[src/rtl/hazard_ctrl.sv]
// Pipeline hazard controller: load-use stalls, memory-wait stalls, branch
// flushes, operand forwarding selects and stall/flush performance counters.
module hazard_ctrl #(
    parameter int unsigned REG_AW  = 5,
    parameter int unsigned LD_LAT  = 1,
    parameter int unsigned CNT_W   = 16,
    parameter int unsigned R0_ZERO = 1
) (
    input  logic              clk,
    input  logic              rst,
    input  logic              D_valid,
    input  logic              D_ra_used,
    input  logic              D_rb_used,
    input  logic [REG_AW-1:0] D_ra,
    input  logic [REG_AW-1:0] D_rb,
    input  logic              EX_valid,
    input  logic              EX_we,
    input  logic              EX_ld,
    input  logic [REG_AW-1:0] EX_rd,
    input  logic              MEM_valid,
    input  logic              MEM_we,
    input  logic              MEM_ld,
    input  logic              MEM_str,
    input  logic              mem_busy,
    input  logic [REG_AW-1:0] MEM_rd,
    input  logic              WB_valid,
    input  logic              WB_we,
    input  logic [REG_AW-1:0] WB_rd,
    input  logic              EX_taken,
    output logic              pc_stall,
    output logic              fd_stall,
    output logic              dx_stall,
    output logic              xm_stall,
    output logic              fd_flush,
    output logic              dx_bubble,
    output logic              mw_bubble,
    output logic [1:0]        EX_fwd_a,
    output logic [1:0]        EX_fwd_b,
    output logic [CNT_W-1:0]  stall_cnt,
    output logic [CNT_W-1:0]  flush_cnt,
    output logic [1:0]        state
);

    localparam int unsigned LAT_W    = 3;
    localparam logic [LAT_W-1:0] LAT_INIT = LAT_W'(LD_LAT - 1);

    localparam logic [1:0] S_RUN     = 2'd0;
    localparam logic [1:0] S_LUSTALL = 2'd1;
    localparam logic [1:0] S_MEMWAIT = 2'd2;
    localparam logic [1:0] S_FLUSH   = 2'd3;

    logic [1:0]       state_q, state_d;
    logic [LAT_W-1:0] cnt_q, cnt_d;
    logic             pend_q, pend_d;
    logic [1:0]       fwd_a_q, fwd_b_q;
    logic [1:0]       sel_a, sel_b;
    logic [CNT_W-1:0] stall_cnt_q, flush_cnt_q;

    // A valid writing producer targets a register Decode actually reads.
    function automatic logic src_match(
        input logic              dv,
        input logic              used,
        input logic [REG_AW-1:0] src,
        input logic              pv,
        input logic              pwe,
        input logic [REG_AW-1:0] prd
    );
        return dv && used && pv && pwe && (src == prd) &&
               ((R0_ZERO == 0) || (src != '0));
    endfunction

    logic ex_a, ex_b, mem_a, mem_b, wb_a, wb_b;
    logic load_use, mem_wait, br_req;

    // Hazard detection terms shared by the FSM and forwarding logic.
    always_comb begin
        ex_a     = src_match(D_valid, D_ra_used, D_ra, EX_valid,  EX_we,  EX_rd);
        ex_b     = src_match(D_valid, D_rb_used, D_rb, EX_valid,  EX_we,  EX_rd);
        mem_a    = src_match(D_valid, D_ra_used, D_ra, MEM_valid, MEM_we, MEM_rd);
        mem_b    = src_match(D_valid, D_rb_used, D_rb, MEM_valid, MEM_we, MEM_rd);
        wb_a     = src_match(D_valid, D_ra_used, D_ra, WB_valid,  WB_we,  WB_rd);
        wb_b     = src_match(D_valid, D_rb_used, D_rb, WB_valid,  WB_we,  WB_rd);
        load_use = EX_ld && (ex_a || ex_b);
        mem_wait = (MEM_ld || MEM_str) && MEM_valid && mem_busy;
        br_req   = EX_taken || pend_q;
    end

    // FSM state, load-use down-counter and deferred-branch bit.
    always_ff @(posedge clk) begin
        if (!rst) begin
            state_q <= S_RUN;
            cnt_q   <= '0;
            pend_q  <= 1'b0;
        end else begin
            state_q <= state_d;
            cnt_q   <= cnt_d;
            pend_q  <= pend_d;
        end
    end

    // Next state: memory wait beats branch beats load-use; branches seen
    // outside RUN are parked in pend and taken once back in RUN.
    always_comb begin
        state_d = state_q;
        cnt_d   = cnt_q;
        pend_d  = pend_q;
        case (state_q)
            S_RUN: begin
                if (mem_wait) begin
                    state_d = S_MEMWAIT;
                    pend_d  = pend_q || EX_taken;
                end else if (br_req) begin
                    state_d = S_FLUSH;
                    pend_d  = 1'b0;
                end else if (load_use) begin
                    state_d = S_LUSTALL;
                    cnt_d   = LAT_INIT;
                end
            end
            S_LUSTALL: begin
                pend_d = pend_q || EX_taken;
                if (mem_wait) begin
                    state_d = S_MEMWAIT;
                end else if (cnt_q != '0) begin
                    cnt_d = cnt_q - LAT_W'(1);
                end else begin
                    state_d = S_RUN;
                end
            end
            S_MEMWAIT: begin
                pend_d = pend_q || EX_taken;
                if (!mem_busy) begin
                    state_d = S_RUN;
                end
            end
            default: begin
                pend_d  = pend_q || EX_taken;
                state_d = mem_wait ? S_MEMWAIT : S_RUN;
            end
        endcase
    end

    // Pipeline control outputs, combinational from state and inputs; quiet in reset.
    always_comb begin
        pc_stall  = 1'b0;
        fd_stall  = 1'b0;
        dx_stall  = 1'b0;
        xm_stall  = 1'b0;
        fd_flush  = 1'b0;
        dx_bubble = 1'b0;
        mw_bubble = 1'b0;
        if (rst) begin
            case (state_q)
                S_RUN: begin
                    if (mem_wait) begin
                        {pc_stall, fd_stall, dx_stall, xm_stall, mw_bubble} = 5'b11111;
                    end else if (br_req) begin
                        {fd_flush, dx_bubble} = 2'b11;
                    end else if (load_use) begin
                        {pc_stall, fd_stall, dx_bubble} = 3'b111;
                    end
                end
                S_LUSTALL: begin
                    if (mem_wait) begin
                        {pc_stall, fd_stall, dx_stall, xm_stall, mw_bubble} = 5'b11111;
                    end else if (cnt_q != '0) begin
                        {pc_stall, fd_stall, dx_bubble} = 3'b111;
                    end
                end
                S_MEMWAIT: begin
                    if (mem_busy) begin
                        {pc_stall, fd_stall, dx_stall, xm_stall, mw_bubble} = 5'b11111;
                    end
                end
                default: begin
                    if (mem_wait) begin
                        {pc_stall, fd_stall, dx_stall, xm_stall, mw_bubble} = 5'b11111;
                    end
                end
            endcase
        end
    end

    // Forwarding select, nearest producer first.
    always_comb begin
        sel_a = ex_a ? 2'd1 : mem_a ? 2'd2 : wb_a ? 2'd3 : 2'd0;
        sel_b = ex_b ? 2'd1 : mem_b ? 2'd2 : wb_b ? 2'd3 : 2'd0;
    end

    // Forwarding selects travel with the D/EX register.
    always_ff @(posedge clk) begin
        if (!rst || dx_bubble) begin
            fwd_a_q <= 2'd0;
            fwd_b_q <= 2'd0;
        end else if (!dx_stall) begin
            fwd_a_q <= sel_a;
            fwd_b_q <= sel_b;
        end
    end

    // Saturating stall and flush counters.
    always_ff @(posedge clk) begin
        if (!rst) begin
            stall_cnt_q <= '0;
            flush_cnt_q <= '0;
        end else begin
            if (pc_stall && (stall_cnt_q != '1)) begin
                stall_cnt_q <= stall_cnt_q + CNT_W'(1);
            end
            if (fd_flush && (flush_cnt_q != '1)) begin
                flush_cnt_q <= flush_cnt_q + CNT_W'(1);
            end
        end
    end

    assign EX_fwd_a  = fwd_a_q;
    assign EX_fwd_b  = fwd_b_q;
    assign stall_cnt = stall_cnt_q;
    assign flush_cnt = flush_cnt_q;
    assign state     = state_q;

endmodule

[config.mk]
export PLATFORM = asap7
export DESIGN_NAME = hazard_ctrl
export DESIGN_NICKNAME = d
export VERILOG_FILES = /design/src/rtl/hazard_ctrl.sv
export SDC_FILE = /design/constraint.sdc
export NUM_CORES = 1
export LEC_CHECK = 0
export BUFFER_PORTS_ARGS = -buffer_cell BUFx3_ASAP7_75t_R
export CAP_MARGIN = 20
export CORE_MARGIN = 1
export CORE_UTILIZATION = 54
export CORNER = TC
export DETAILED_ROUTE_END_ITERATION = 12
export PLACE_DENSITY = 0.89
export SLEW_MARGIN = 20
export SYNTH_ARGS = -nofsm -noshare
export SYNTH_HDL_FRONTEND = slang
export SYNTH_SLANG_ARGS = --single-unit
export TNS_END_PERCENT = 5
[constraint.sdc]
# times in ps, capacitances in fF
create_clock -name clk -period 540 [get_ports clk]
set_input_delay 135 -clock clk [delete_from_list [all_inputs] [get_ports clk]]
set_output_delay 135 -clock clk [all_outputs]
set_load 2 [all_outputs]
==> reports/qor.csv, run 1 <==
stage;metric;value;unit
timing;Max Slew Vio Count;0;
timing;slew margin rel.;0.697;
drt;wire per inst;1.61;um
placement;# port buffers;85;
timing;RSZ-0062 raised after global routing;no;
yosys;dominant synthesized flop cell;DFFHQNx1;
timing;Peak Freq;1.97;GHz
die;die height;10.5;um
timing;crit share post-route;0.939;
yosys;Synth cell types;25;
die;die width;10.5;um
timing;endpoints failing hold;0;
yosys;fraction of the mapped netlist area in adder cells;0;
min_path;Min-Delay Path Class;flip-flop to flip-flop;
drt;routed via count;2995;
finish;Area growth syn-to-layout;23.5;%
placement;pre-CTS WS;33.9;ps
drt;post-route antenna net violation count;0;
finish;fin area;48.6;um2
power;combinational power share;0.234;
die;I/O pin total;86;
global_routing;vias in the first global route;3035;
yosys;Post-Syn Area;39.4;um2
finish;share of post-route cells with drive strength above 1;0.452;
cts;Post-CTS Setup Bufs;0;
finish;Final nets;445;
yosys;compound-cell area share of the yosys netlist;0.146;
worst_setup_path;Worst EP required;405;ps
cts;CTS tree;built;
global_routing;grt total ovfl;0;
cts;CTS Buffer Depth;2;
global_routing;GRT Util Overall;0.0852;
drt;drt first-iter violations;54;
yosys;mean area per synthesized cell;0.123;um2
timing;TNS Setup;0;ps
worst_setup_path;crit path DAT;372;ps
timing;Worst-Margin Slew;97.1;ps
power;pwr dens;3780;mW/mm2
timing;Layout Skew;6.82;ps
drt;DRC;0;
die;Core Footprint;71.0;um2
yosys;FF+latch count, synth;42;
power;Clk network pwr share;0.245;
power;Reg power frac;0.521;
yosys;largest area contributor in the netlist;DFFHQNx1;
power;leakage;0.0482;uW
worst_setup_path;crit path cell chain;BUFx3 > XNOR2x2 > AND4x1 > AND5x1 > OA211x2 > NOR2x1 > NOR2x1 > BUFx3;
yosys;post-synth top area share;0.311;
worst_setup_path;worst setup path category;input pin to primary output;
drt;Post-Route WL;754;um
cts;Sink Count;42;
yosys;syn nets;361;
power;total chip power;183;uW
cts;H-tree levels;2;
yosys;Synthesis Warnings;1;
global_routing;first-pass GRT wire length;1.27;mm
run_status;run status;completed;
cts;post-cts sizing count;0;
yosys;post-synthesis cell count;320;
placement;RePlAce Congestion;0.528;
power;Int Power;130;uW
yosys;Async S/R FF share, synth;0;
timing;Final min period;507;ps
drt;Vias/cell;6.41;
yosys;ranking of synthesized cells by area;DFFHQNx1 (31%), XNOR2x2 (16%), AND3x1 (5.6%);
drt;router iterations before antenna repair;3;
placement;placed inst area;48.0;um2
cts;CTS Buf Count;5;
worst_setup_path;startpoint types;input pin;
power;Max VDD drop;1.28;mV
worst_setup_path;Worst path slowest cell;AND5x1;
cts;clock slew at reported path FFs;42;ps
placement;HPWL after DPL;632;um
power;switching part of the total;0.292;
timing;endpoints failing setup;0;
yosys;post-synthesis sequential area ratio;0.311;
timing;slack of the critical path;33.2;ps
flow_run;Max-Cap Viols;0;
worst_setup_path;crit path max fanout;6;
finish;ANT cells;0;
cts;clock latency on the worst-skew pair;56;ps
yosys;xor/xnor cell area share of the yosys netlist;0.159;
die;DIE AREA;111;um2
global_routing;pin count of the biggest net entering global routing;40;
power;Psw;53.6;uW
finish;final core occ;0.685;
cts;# hold bufs at CTS;0;
yosys;largest family of logic cells by synthesized area;simple AND/OR/NAND/NOR gates;
die;std cell rows;31;
die;Initial Utilization;0.555;
cts;clock root buffer;BUFx2;
worst_setup_path;CP endpoint kind;primary output;
worst_setup_path;critical path's largest stage delay;53;ps
yosys;simple-gate share of the synthesized area;0.308;
-- power groups by stage --
stage,Clock [uW],Sequential (uW),Combinational [uW]
after floorplan,0,99.3,28.7
after global placement,0,99.9,42.5
after detailed placement,0,99.9,42.9
after CTS,45.2,95.6,43.0
after global routing,47.8,95.8,44.7
final,44.9,95.6,42.9
-- path summary, 6_finish.rpt --
check,start,to,slack (ps),cells past startpoint
max reg2reg,stall_cnt[0],stall_cnt[9],167,7
min reg2reg,cnt_q[2],cnt_q[2],53,1
min,cnt_q[2],cnt_q[2],53,1
max,D_ra[4],fd_stall,33,8
-- placed cells by master (no fill, tap or decap) --
cell | netlist | routed
BUFx3 | 0 | 87
INVx1 | 48 | 48
DFFHQNx1 | 42 | 42
XNOR2x2 | 39 | 39
AND3x1 | 25 | 25
OR3x1 | 20 | 20
NAND2x1 | 15 | 15
AND2x2 | 14 | 14
AO21x1 | 14 | 14
OA21x2 | 13 | 13
OA211x2 | 10 | 10
OR2x2 | 10 | 10
NOR2x1 | 10 | 10
OR5x1 | 9 | 9
OAI21x1 | 9 | 9
AND4x1 | 8 | 8
AND5x1 | 8 | 8
AOI21x1 | 5 | 5
BUFx2 | 9 | 5
OR4x1 | 3 | 3
NOR3x1 | 3 | 3
NAND3x1 | 2 | 2
INVx3 | 0 | 2
INVx2 | 1 | 1
AO31x2 | 1 | 1
AOI211x1 | 1 | 1
INVx5 | 0 | 1
-- state kept, by name, indices dropped and copies added (netlist names) --
| register | flops |
|---|---|
| flush_cnt | 16 |
| stall_cnt | 16 |
| cnt_q | 3 |
| EX_fwd_a | 2 |
| EX_fwd_b | 2 |
| state | 2 |
| pend_q | 1 |
-- routing by layer --
layer  GRT usage  part of all wire  routed length (um)  vias up
M1             -                 -                   -     1256
M6             0                 0                   0        0
M4        0.0420              0.12                  89       43
M2         0.174              0.36                 271     1518
M7             0                 0                   0        -
M3         0.169              0.47                 355      178
M5        0.0312             0.050                  38        0
-- per-stage QoR --
stage	hold slack, ps	cells
after global placement	53.6	459
final	53.4	467
after floorplan	51.6	320
after CTS	53.1	467
after global routing	55.4	467
after detailed placement	53.4	459
-- cells by family after synthesis --
family,Yosys count
simple gates,127
buf+inv,59
compound gates,53
flops,42
xor+xnor,39
-- worst max-delay path, delay by kind of cell --
kind,cells,cell delay (ps)
buf+inv,2,40
xor+xnor,1,30
compound gates,1,45
simple gates,4,119
-- cell type report --
type                            instances  area, um2
Clock buffer                            5      0.365
Inverter                               49       2.16
Clock inverter                          3      0.248
Fill cell                             353       22.4
Multi-Input combinational cell        219       24.1
Tap cell                               62       1.81
Timing Repair Buffer                   87       7.61
Sequential cell                        42       12.2
-- cell usage after synthesis (2+ instances only) --
library cell  instances
AND2x2               14
AND3x1               25
AND4x1                8
AND5x1                8
AO21x1               14
AOI21x1               5
BUFx2                 9
DFFHQNx1             42
INVx1                48
NAND2x1              15
NAND3x1               2
NOR2x1               10
NOR3x1                3
OA211x2              10
OA21x2               13
OAI21x1               9
OR2x2                10
OR3x1                20
OR4x1                 3
OR5x1                 9
XNOR2x2              39
No activity file was read; power rests on OpenSTA's default activity.
==> run 2, diff against run 1 <==
--- a/config.mk
+++ b/config.mk
@@ -8,10 +8,12 @@
 export BUFFER_PORTS_ARGS = -buffer_cell BUFx3_ASAP7_75t_R
 export CAP_MARGIN = 20
 export CORE_MARGIN = 1
-export CORE_UTILIZATION = 54
+export CORE_UTILIZATION = 55
 export CORNER = TC
+export CTS_BUF_LIST = BUFx8_ASAP7_75t_R
 export DETAILED_ROUTE_END_ITERATION = 12
-export PLACE_DENSITY = 0.89
+export GPL_ROUTABILITY_DRIVEN = 0
+export PLACE_DENSITY = 0.9
 export SLEW_MARGIN = 20
 export SYNTH_ARGS = -nofsm -noshare
 export SYNTH_HDL_FRONTEND = slang
==> constraint.sdc (replaced) <==
# times in ps, capacitances in fF
create_clock -name clk -period 540 [get_ports clk]
set_input_delay 108 -clock clk [delete_from_list [all_inputs] [get_ports clk]]
set_output_delay 108 -clock clk [all_outputs]
set_load 2 [all_outputs]
==> run 2 against run 1 <==
Setup slack improved by 30 ps. Combinational power barely moved. Clock skew fell by 3.3 ps. Critical path type unchanged. Maximum frequency rose by 6.3%. Non-clock buffer count did not move. Cell count did not move. Routed wire length rose by 3.2%. Via count rose by 3.4%. Critical path depth did not move.
==> reports/qor.csv, run 2 (synthesis gave the netlist of run 1 again) <==
stage;metric;value;unit
drt;Post-Route WL;778;um
timing;Peak Freq;2.10;GHz
drt;post-route antenna net violation count;0;
worst_setup_path;CP endpoint kind;primary output;
worst_setup_path;R2R Path End;stall_cnt[9];
placement;# port buffers;85;
cts;CTS tree;built;
timing;RSZ-0062 raised after global routing;no;
cts;clock latency on the worst-skew pair;49;ps
cts;Sink Count;42;
timing;Layout Skew;3.47;ps
worst_setup_path;Critical Path Source;D_rb[1];
die;I/O pin total;86;
timing;endpoints failing setup;0;
cts;H-tree levels;2;
worst_setup_path;critical path's largest stage delay;53;ps
timing;Min Hold Slack;54.8;ps
global_routing;grt total ovfl;0;
drt;drt first-iter violations;79;
finish;commonest non-fill, non-tap cell in the layout;BUFx3;
timing;Worst-Margin Slew;92.9;ps
timing;crit share post-route;0.883;
finish;share of post-route cells with drive strength above 1;0.452;
timing;Final min period;477;ps
cts;CTS Buffer Depth;2;
global_routing;pin count of the biggest net entering global routing;39;
worst_setup_path;Worst EP required;432;ps
min_path;Min-Delay Path Class;flip-flop to flip-flop;
placement;placed inst area;48.0;um2
power;leakage;0.0490;uW
worst_setup_path;reg2reg start;stall_cnt[0];
die;Core Footprint;70.5;um2
die;DIE AREA;109;um2
drt;routed via count;3096;
worst_setup_path;crit path max fanout;8;
cts;CTS Buf Count;5;
worst_setup_path;worst setup path endpoint;fd_stall;
finish;Final nets;445;
worst_setup_path;startpoint types;input pin;
die;Initial Utilization;0.558;
worst_setup_path;crit path cell chain;BUFx3 > XNOR2x2 > AND4x1 > AND5x1 > OA211x2 > NOR2x1 > NOR2x1 > BUFx3;
die;std cell rows;31;
worst_setup_path;Worst path slowest cell;AND5x1;
finish;fin area;49.1;um2
power;Max VDD drop;1.54;mV
flow_run;Max-Cap Viols;0;
drt;DRC;0;
run_status;run status;completed;
global_routing;first-pass GRT wire length;1.31;mm
min_path;Hold Path Stages;1;
drt;wire per inst;1.67;um
timing;slack of the critical path;63.4;ps
placement;pre-CTS WS;64.8;ps
timing;endpoints failing hold;0;
worst_setup_path;FF-to-FF setup slack;173;ps
cts;Post-CTS Setup Bufs;0;
timing;Max Slew Vio Count;0;
global_routing;GRT Util Overall;0.0896;
die;die height;10.5;um
timing;TNS Setup;0;ps
die;die width;10.5;um
drt;Vias/cell;6.63;
finish;ANT cells;0;
min_path;Hold Startpoint;cnt_q[2];
finish;Area growth syn-to-layout;24.8;%
cts;# hold bufs at CTS;0;
cts;clock slew at reported path FFs;17;ps
power;pwr dens;4230;mW/mm2
global_routing;vias in the first global route;2996;
worst_setup_path;crit path DAT;369;ps
timing;slew margin rel.;0.710;
placement;HPWL after DPL;645;um
cts;clock root buffer;BUFx8;
worst_setup_path;R2R depth;7;
cts;post-cts sizing count;0;
finish;most frequent cells in the layout;BUFx3 (87), INVx1 (48), DFFHQNx1 (42), XNOR2x2 (39), AND3x1 (25);
worst_setup_path;worst setup path category;input pin to primary output;
drt;router iterations before antenna repair;4;
run 2: cell types whose count changed in the layout (fill, tap and decap cells not counted):
| cell | delta |
|---|---|
| BUFx8 | +5 |
| BUFx2 | -5 |
run 2: where the power goes:
part	leakage (uW)	switching, uW	internal, uW
combinational	0.0383	19.0	23.9
sequential	0.00922	2.11	94.4
clock	0.00148	33.9	34.3
run 2: final cells by class:
cell class	instances	area [um2]
Fill cell	368	21.4
Timing Repair Buffer	87	7.61
Clock inverter	3	0.248
Multi-Input combinational cell	219	24.1
Clock buffer	5	0.875
Inverter	49	2.16
Sequential cell	42	12.2
Tap cell	62	1.81
run 2: worst max-delay path, delay by kind of cell:
kind | cells | cell delay [ps]
buffers and inverters | 2 | 42
AO/OA/AOI/OAI | 1 | 44
AND/OR/NAND/NOR | 4 | 142
XOR/XNOR | 1 | 30
run 2: metrics by stage:
stage | util | total power [uW] | cells
6_report | 0.696 | 208 | 467
3_5_place_dp | 0.680 | 143 | 459
4_1_cts | 0.696 | 208 | 467
5_1_grt | 0.696 | 212 | 467
3_3_place_gp | 0.680 | 142 | 459
2_1_floorplan | - | 128 | 320
run 2: routing by layer:
layer | GRT usage | vias up | wire (um)
M7 | 0 | - | 0
M6 | 0 | 0 | 0
M5 | 0.0314 | 0 | 33
M4 | 0.0441 | 41 | 87
M3 | 0.183 | 194 | 376
M2 | 0.179 | 1605 | 280
M1 | - | 1256 | -
run 2: worst min path at each step:
stage and end:
6_report cnt_q[2], 5_1_grt cnt_q[2], 4_1_cts cnt_q[2], 3_5_place_dp cnt_q[2], 3_3_place_gp cnt_q[2], 2_1_floorplan cnt_q[2]
==> run 3, diff against run 2 <==
--- a/config.mk
+++ b/config.mk
@@ -14,6 +14,7 @@
 export DETAILED_ROUTE_END_ITERATION = 12
 export GPL_ROUTABILITY_DRIVEN = 0
 export PLACE_DENSITY = 0.9
+export RECOVER_POWER = 100
 export SLEW_MARGIN = 20
 export SYNTH_ARGS = -nofsm -noshare
 export SYNTH_HDL_FRONTEND = slang
==> run 3 against run 2 <==
First-iteration DRC count is 13% higher. Global-route usage stayed put. Register-to-register slack worse by 2 ps. Clock skew is 0.083 ps higher. Count of clock-buffer cells in the layout stayed put. Clock power hardly changed. Sequential power hardly changed. Via count is 0.52% lower. Flip-flop and latch count stayed put. Maximum frequency is 0.97% lower. Non-clock buffer count stayed put. Cell count stayed put.
==> reports/qor.csv, run 3 (synthesis gave the netlist of run 1 again) <==
stage;metric;value;unit
worst_setup_path;Worst EP required;432;ps
worst_setup_path;crit path max fanout;8;
min_path;Hold Path Stages;1;
cts;Sink Count;42;
power;total chip power;206;uW
timing;Worst-Margin Slew;92.4;ps
cts;clock root buffer;BUFx8;
die;Initial Utilization;0.558;
worst_setup_path;R2R depth;7;
cts;CTS Buffer Depth;2;
cts;post-cts sizing count;0;
drt;router iterations before antenna repair;4;
drt;Post-Route WL;778;um
finish;commonest non-fill, non-tap cell in the layout;INVx1;
placement;placed inst area;48.0;um2
timing;endpoints failing hold;0;
finish;fin area;48.4;um2
timing;Max Slew Vio Count;0;
worst_setup_path;Worst path slowest cell;AND5x1;
timing;Final min period;481;ps
drt;post-route antenna net violation count;0;
global_routing;vias in the first global route;2996;
timing;slew margin rel.;0.711;
timing;endpoints failing setup;0;
power;Max VDD drop;1.53;mV
worst_setup_path;startpoint types;input pin;
min_path;Min-Delay Path Class;flip-flop to flip-flop;
timing;Peak Freq;2.08;GHz
flow_run;Max-Cap Viols;0;
global_routing;pin count of the biggest net entering global routing;39;
drt;Vias/cell;6.60;
timing;crit share post-route;0.891;
cts;CTS tree;built;
placement;HPWL after DPL;645;um
global_routing;GRT Util Overall;0.0896;
global_routing;grt total ovfl;0;
drt;routed via count;3080;
cts;clock latency on the worst-skew pair;49;ps
placement;# port buffers;85;
die;die width;10.5;um
die;DIE AREA;109;um2
die;Core Footprint;70.5;um2
global_routing;first-pass GRT wire length;1.31;mm
finish;footprint of the flip-flops and latches;12.2;um2
finish;Area growth syn-to-layout;23.0;%
timing;TNS Setup;0;ps
cts;clock slew at reported path FFs;17;ps
finish;share of post-route cells with drive strength above 1;0.449;
timing;Layout Skew;3.55;ps
worst_setup_path;critical path's largest stage delay;53;ps
run_status;run status;completed;
finish;fillcell total;389;
finish;multi-input logic area;24.1;um2
finish;ANT cells;0;
finish;most frequent cells in the layout;INVx1 (49), BUFx2 (47), DFFHQNx1 (42), BUFx3 (40), XNOR2x2 (39);
drt;wire per inst;1.67;um
drt;WL M3;373;um
cts;H-tree levels;2;
worst_setup_path;crit path DAT;373;ps
cts;# hold bufs at CTS;0;
drt;DRC;0;
drt;drt first-iter violations;89;
cts;Post-CTS Setup Bufs;0;
cts;CTS Buf Count;5;
die;die height;10.5;um
drt;M2 wire length;286;um
power;pwr dens;4270;mW/mm2
drt;routed wl M4;83;um
worst_setup_path;worst setup path category;input pin to primary output;
die;I/O pin total;86;
power;leakage;0.0461;uW
finish;Final nets;445;
worst_setup_path;crit path cell chain;BUFx2 > XNOR2x2 > AND4x1 > AND5x1 > OA211x2 > NOR2x1 > NOR2x1 > BUFx2;
worst_setup_path;CP endpoint kind;primary output;
die;std cell rows;31;
timing;RSZ-0062 raised after global routing;no;
run 3: cell count changes in the layout (fill, tap and decap cells not counted):
cell,previous run,this run
INVx1,48,49
BUFx2,0,47
INVx2,1,0
BUFx3,87,40
run 3: final timing paths:
path                startpoint      endpoint  slack, ps
setup reg to reg  stall_cnt[0]  stall_cnt[9]        172
setup / recovery       D_rb[1]      pc_stall         59
hold reg to reg       cnt_q[2]      cnt_q[2]         55
hold / removal        cnt_q[2]      cnt_q[2]         55
run 3: metal layers:
layer	vias to the layer above	share of wire	track usage
M1	1256	-	-
M2	1585	0.37	0.179
M3	194	0.48	0.183
M4	45	0.11	0.0441
M5	0	0.045	0.0314
M6	0	0	0
M7	-	0	0
run 3: cell type report:
class,instances,share of cell area
Clock buffer,5,0.0181
Clock inverter,3,0.00512
Inverter,49,0.0443
Multi-Input combinational cell,219,0.499
Sequential cell,42,0.253
Tap cell,62,0.0374
Timing Repair Buffer,87,0.143
run 3: worst max-delay path: cells and delay by family:
kind                      cells  cell delay (ps)
and+or+nand+nor               4              140
buffers and inverters         2               47
AOI/OAI and AO/OA             1               44
xor gates and xnor gates      1               31
run 3: stage by stage:
stage	instances	hold slack, ps	setup slack (ps)	util
after floorplan	320	51.6	89.1	-
after global placement	459	53.5	69.0	0.680
after detailed placement	459	53.3	64.8	0.680
after CTS	467	54.5	64.9	0.696
after global routing	467	56.9	50.8	0.686
final	467	54.8	58.7	0.686
run 3: power breakdown:
| group | switching (uW) | internal (uW) |
|---|---|---|
| combinational | 18.8 | 22.9 |
| clock | 33.9 | 34.3 |
| sequential | 2.07 | 94.4 |
| total | 54.8 | 152 |
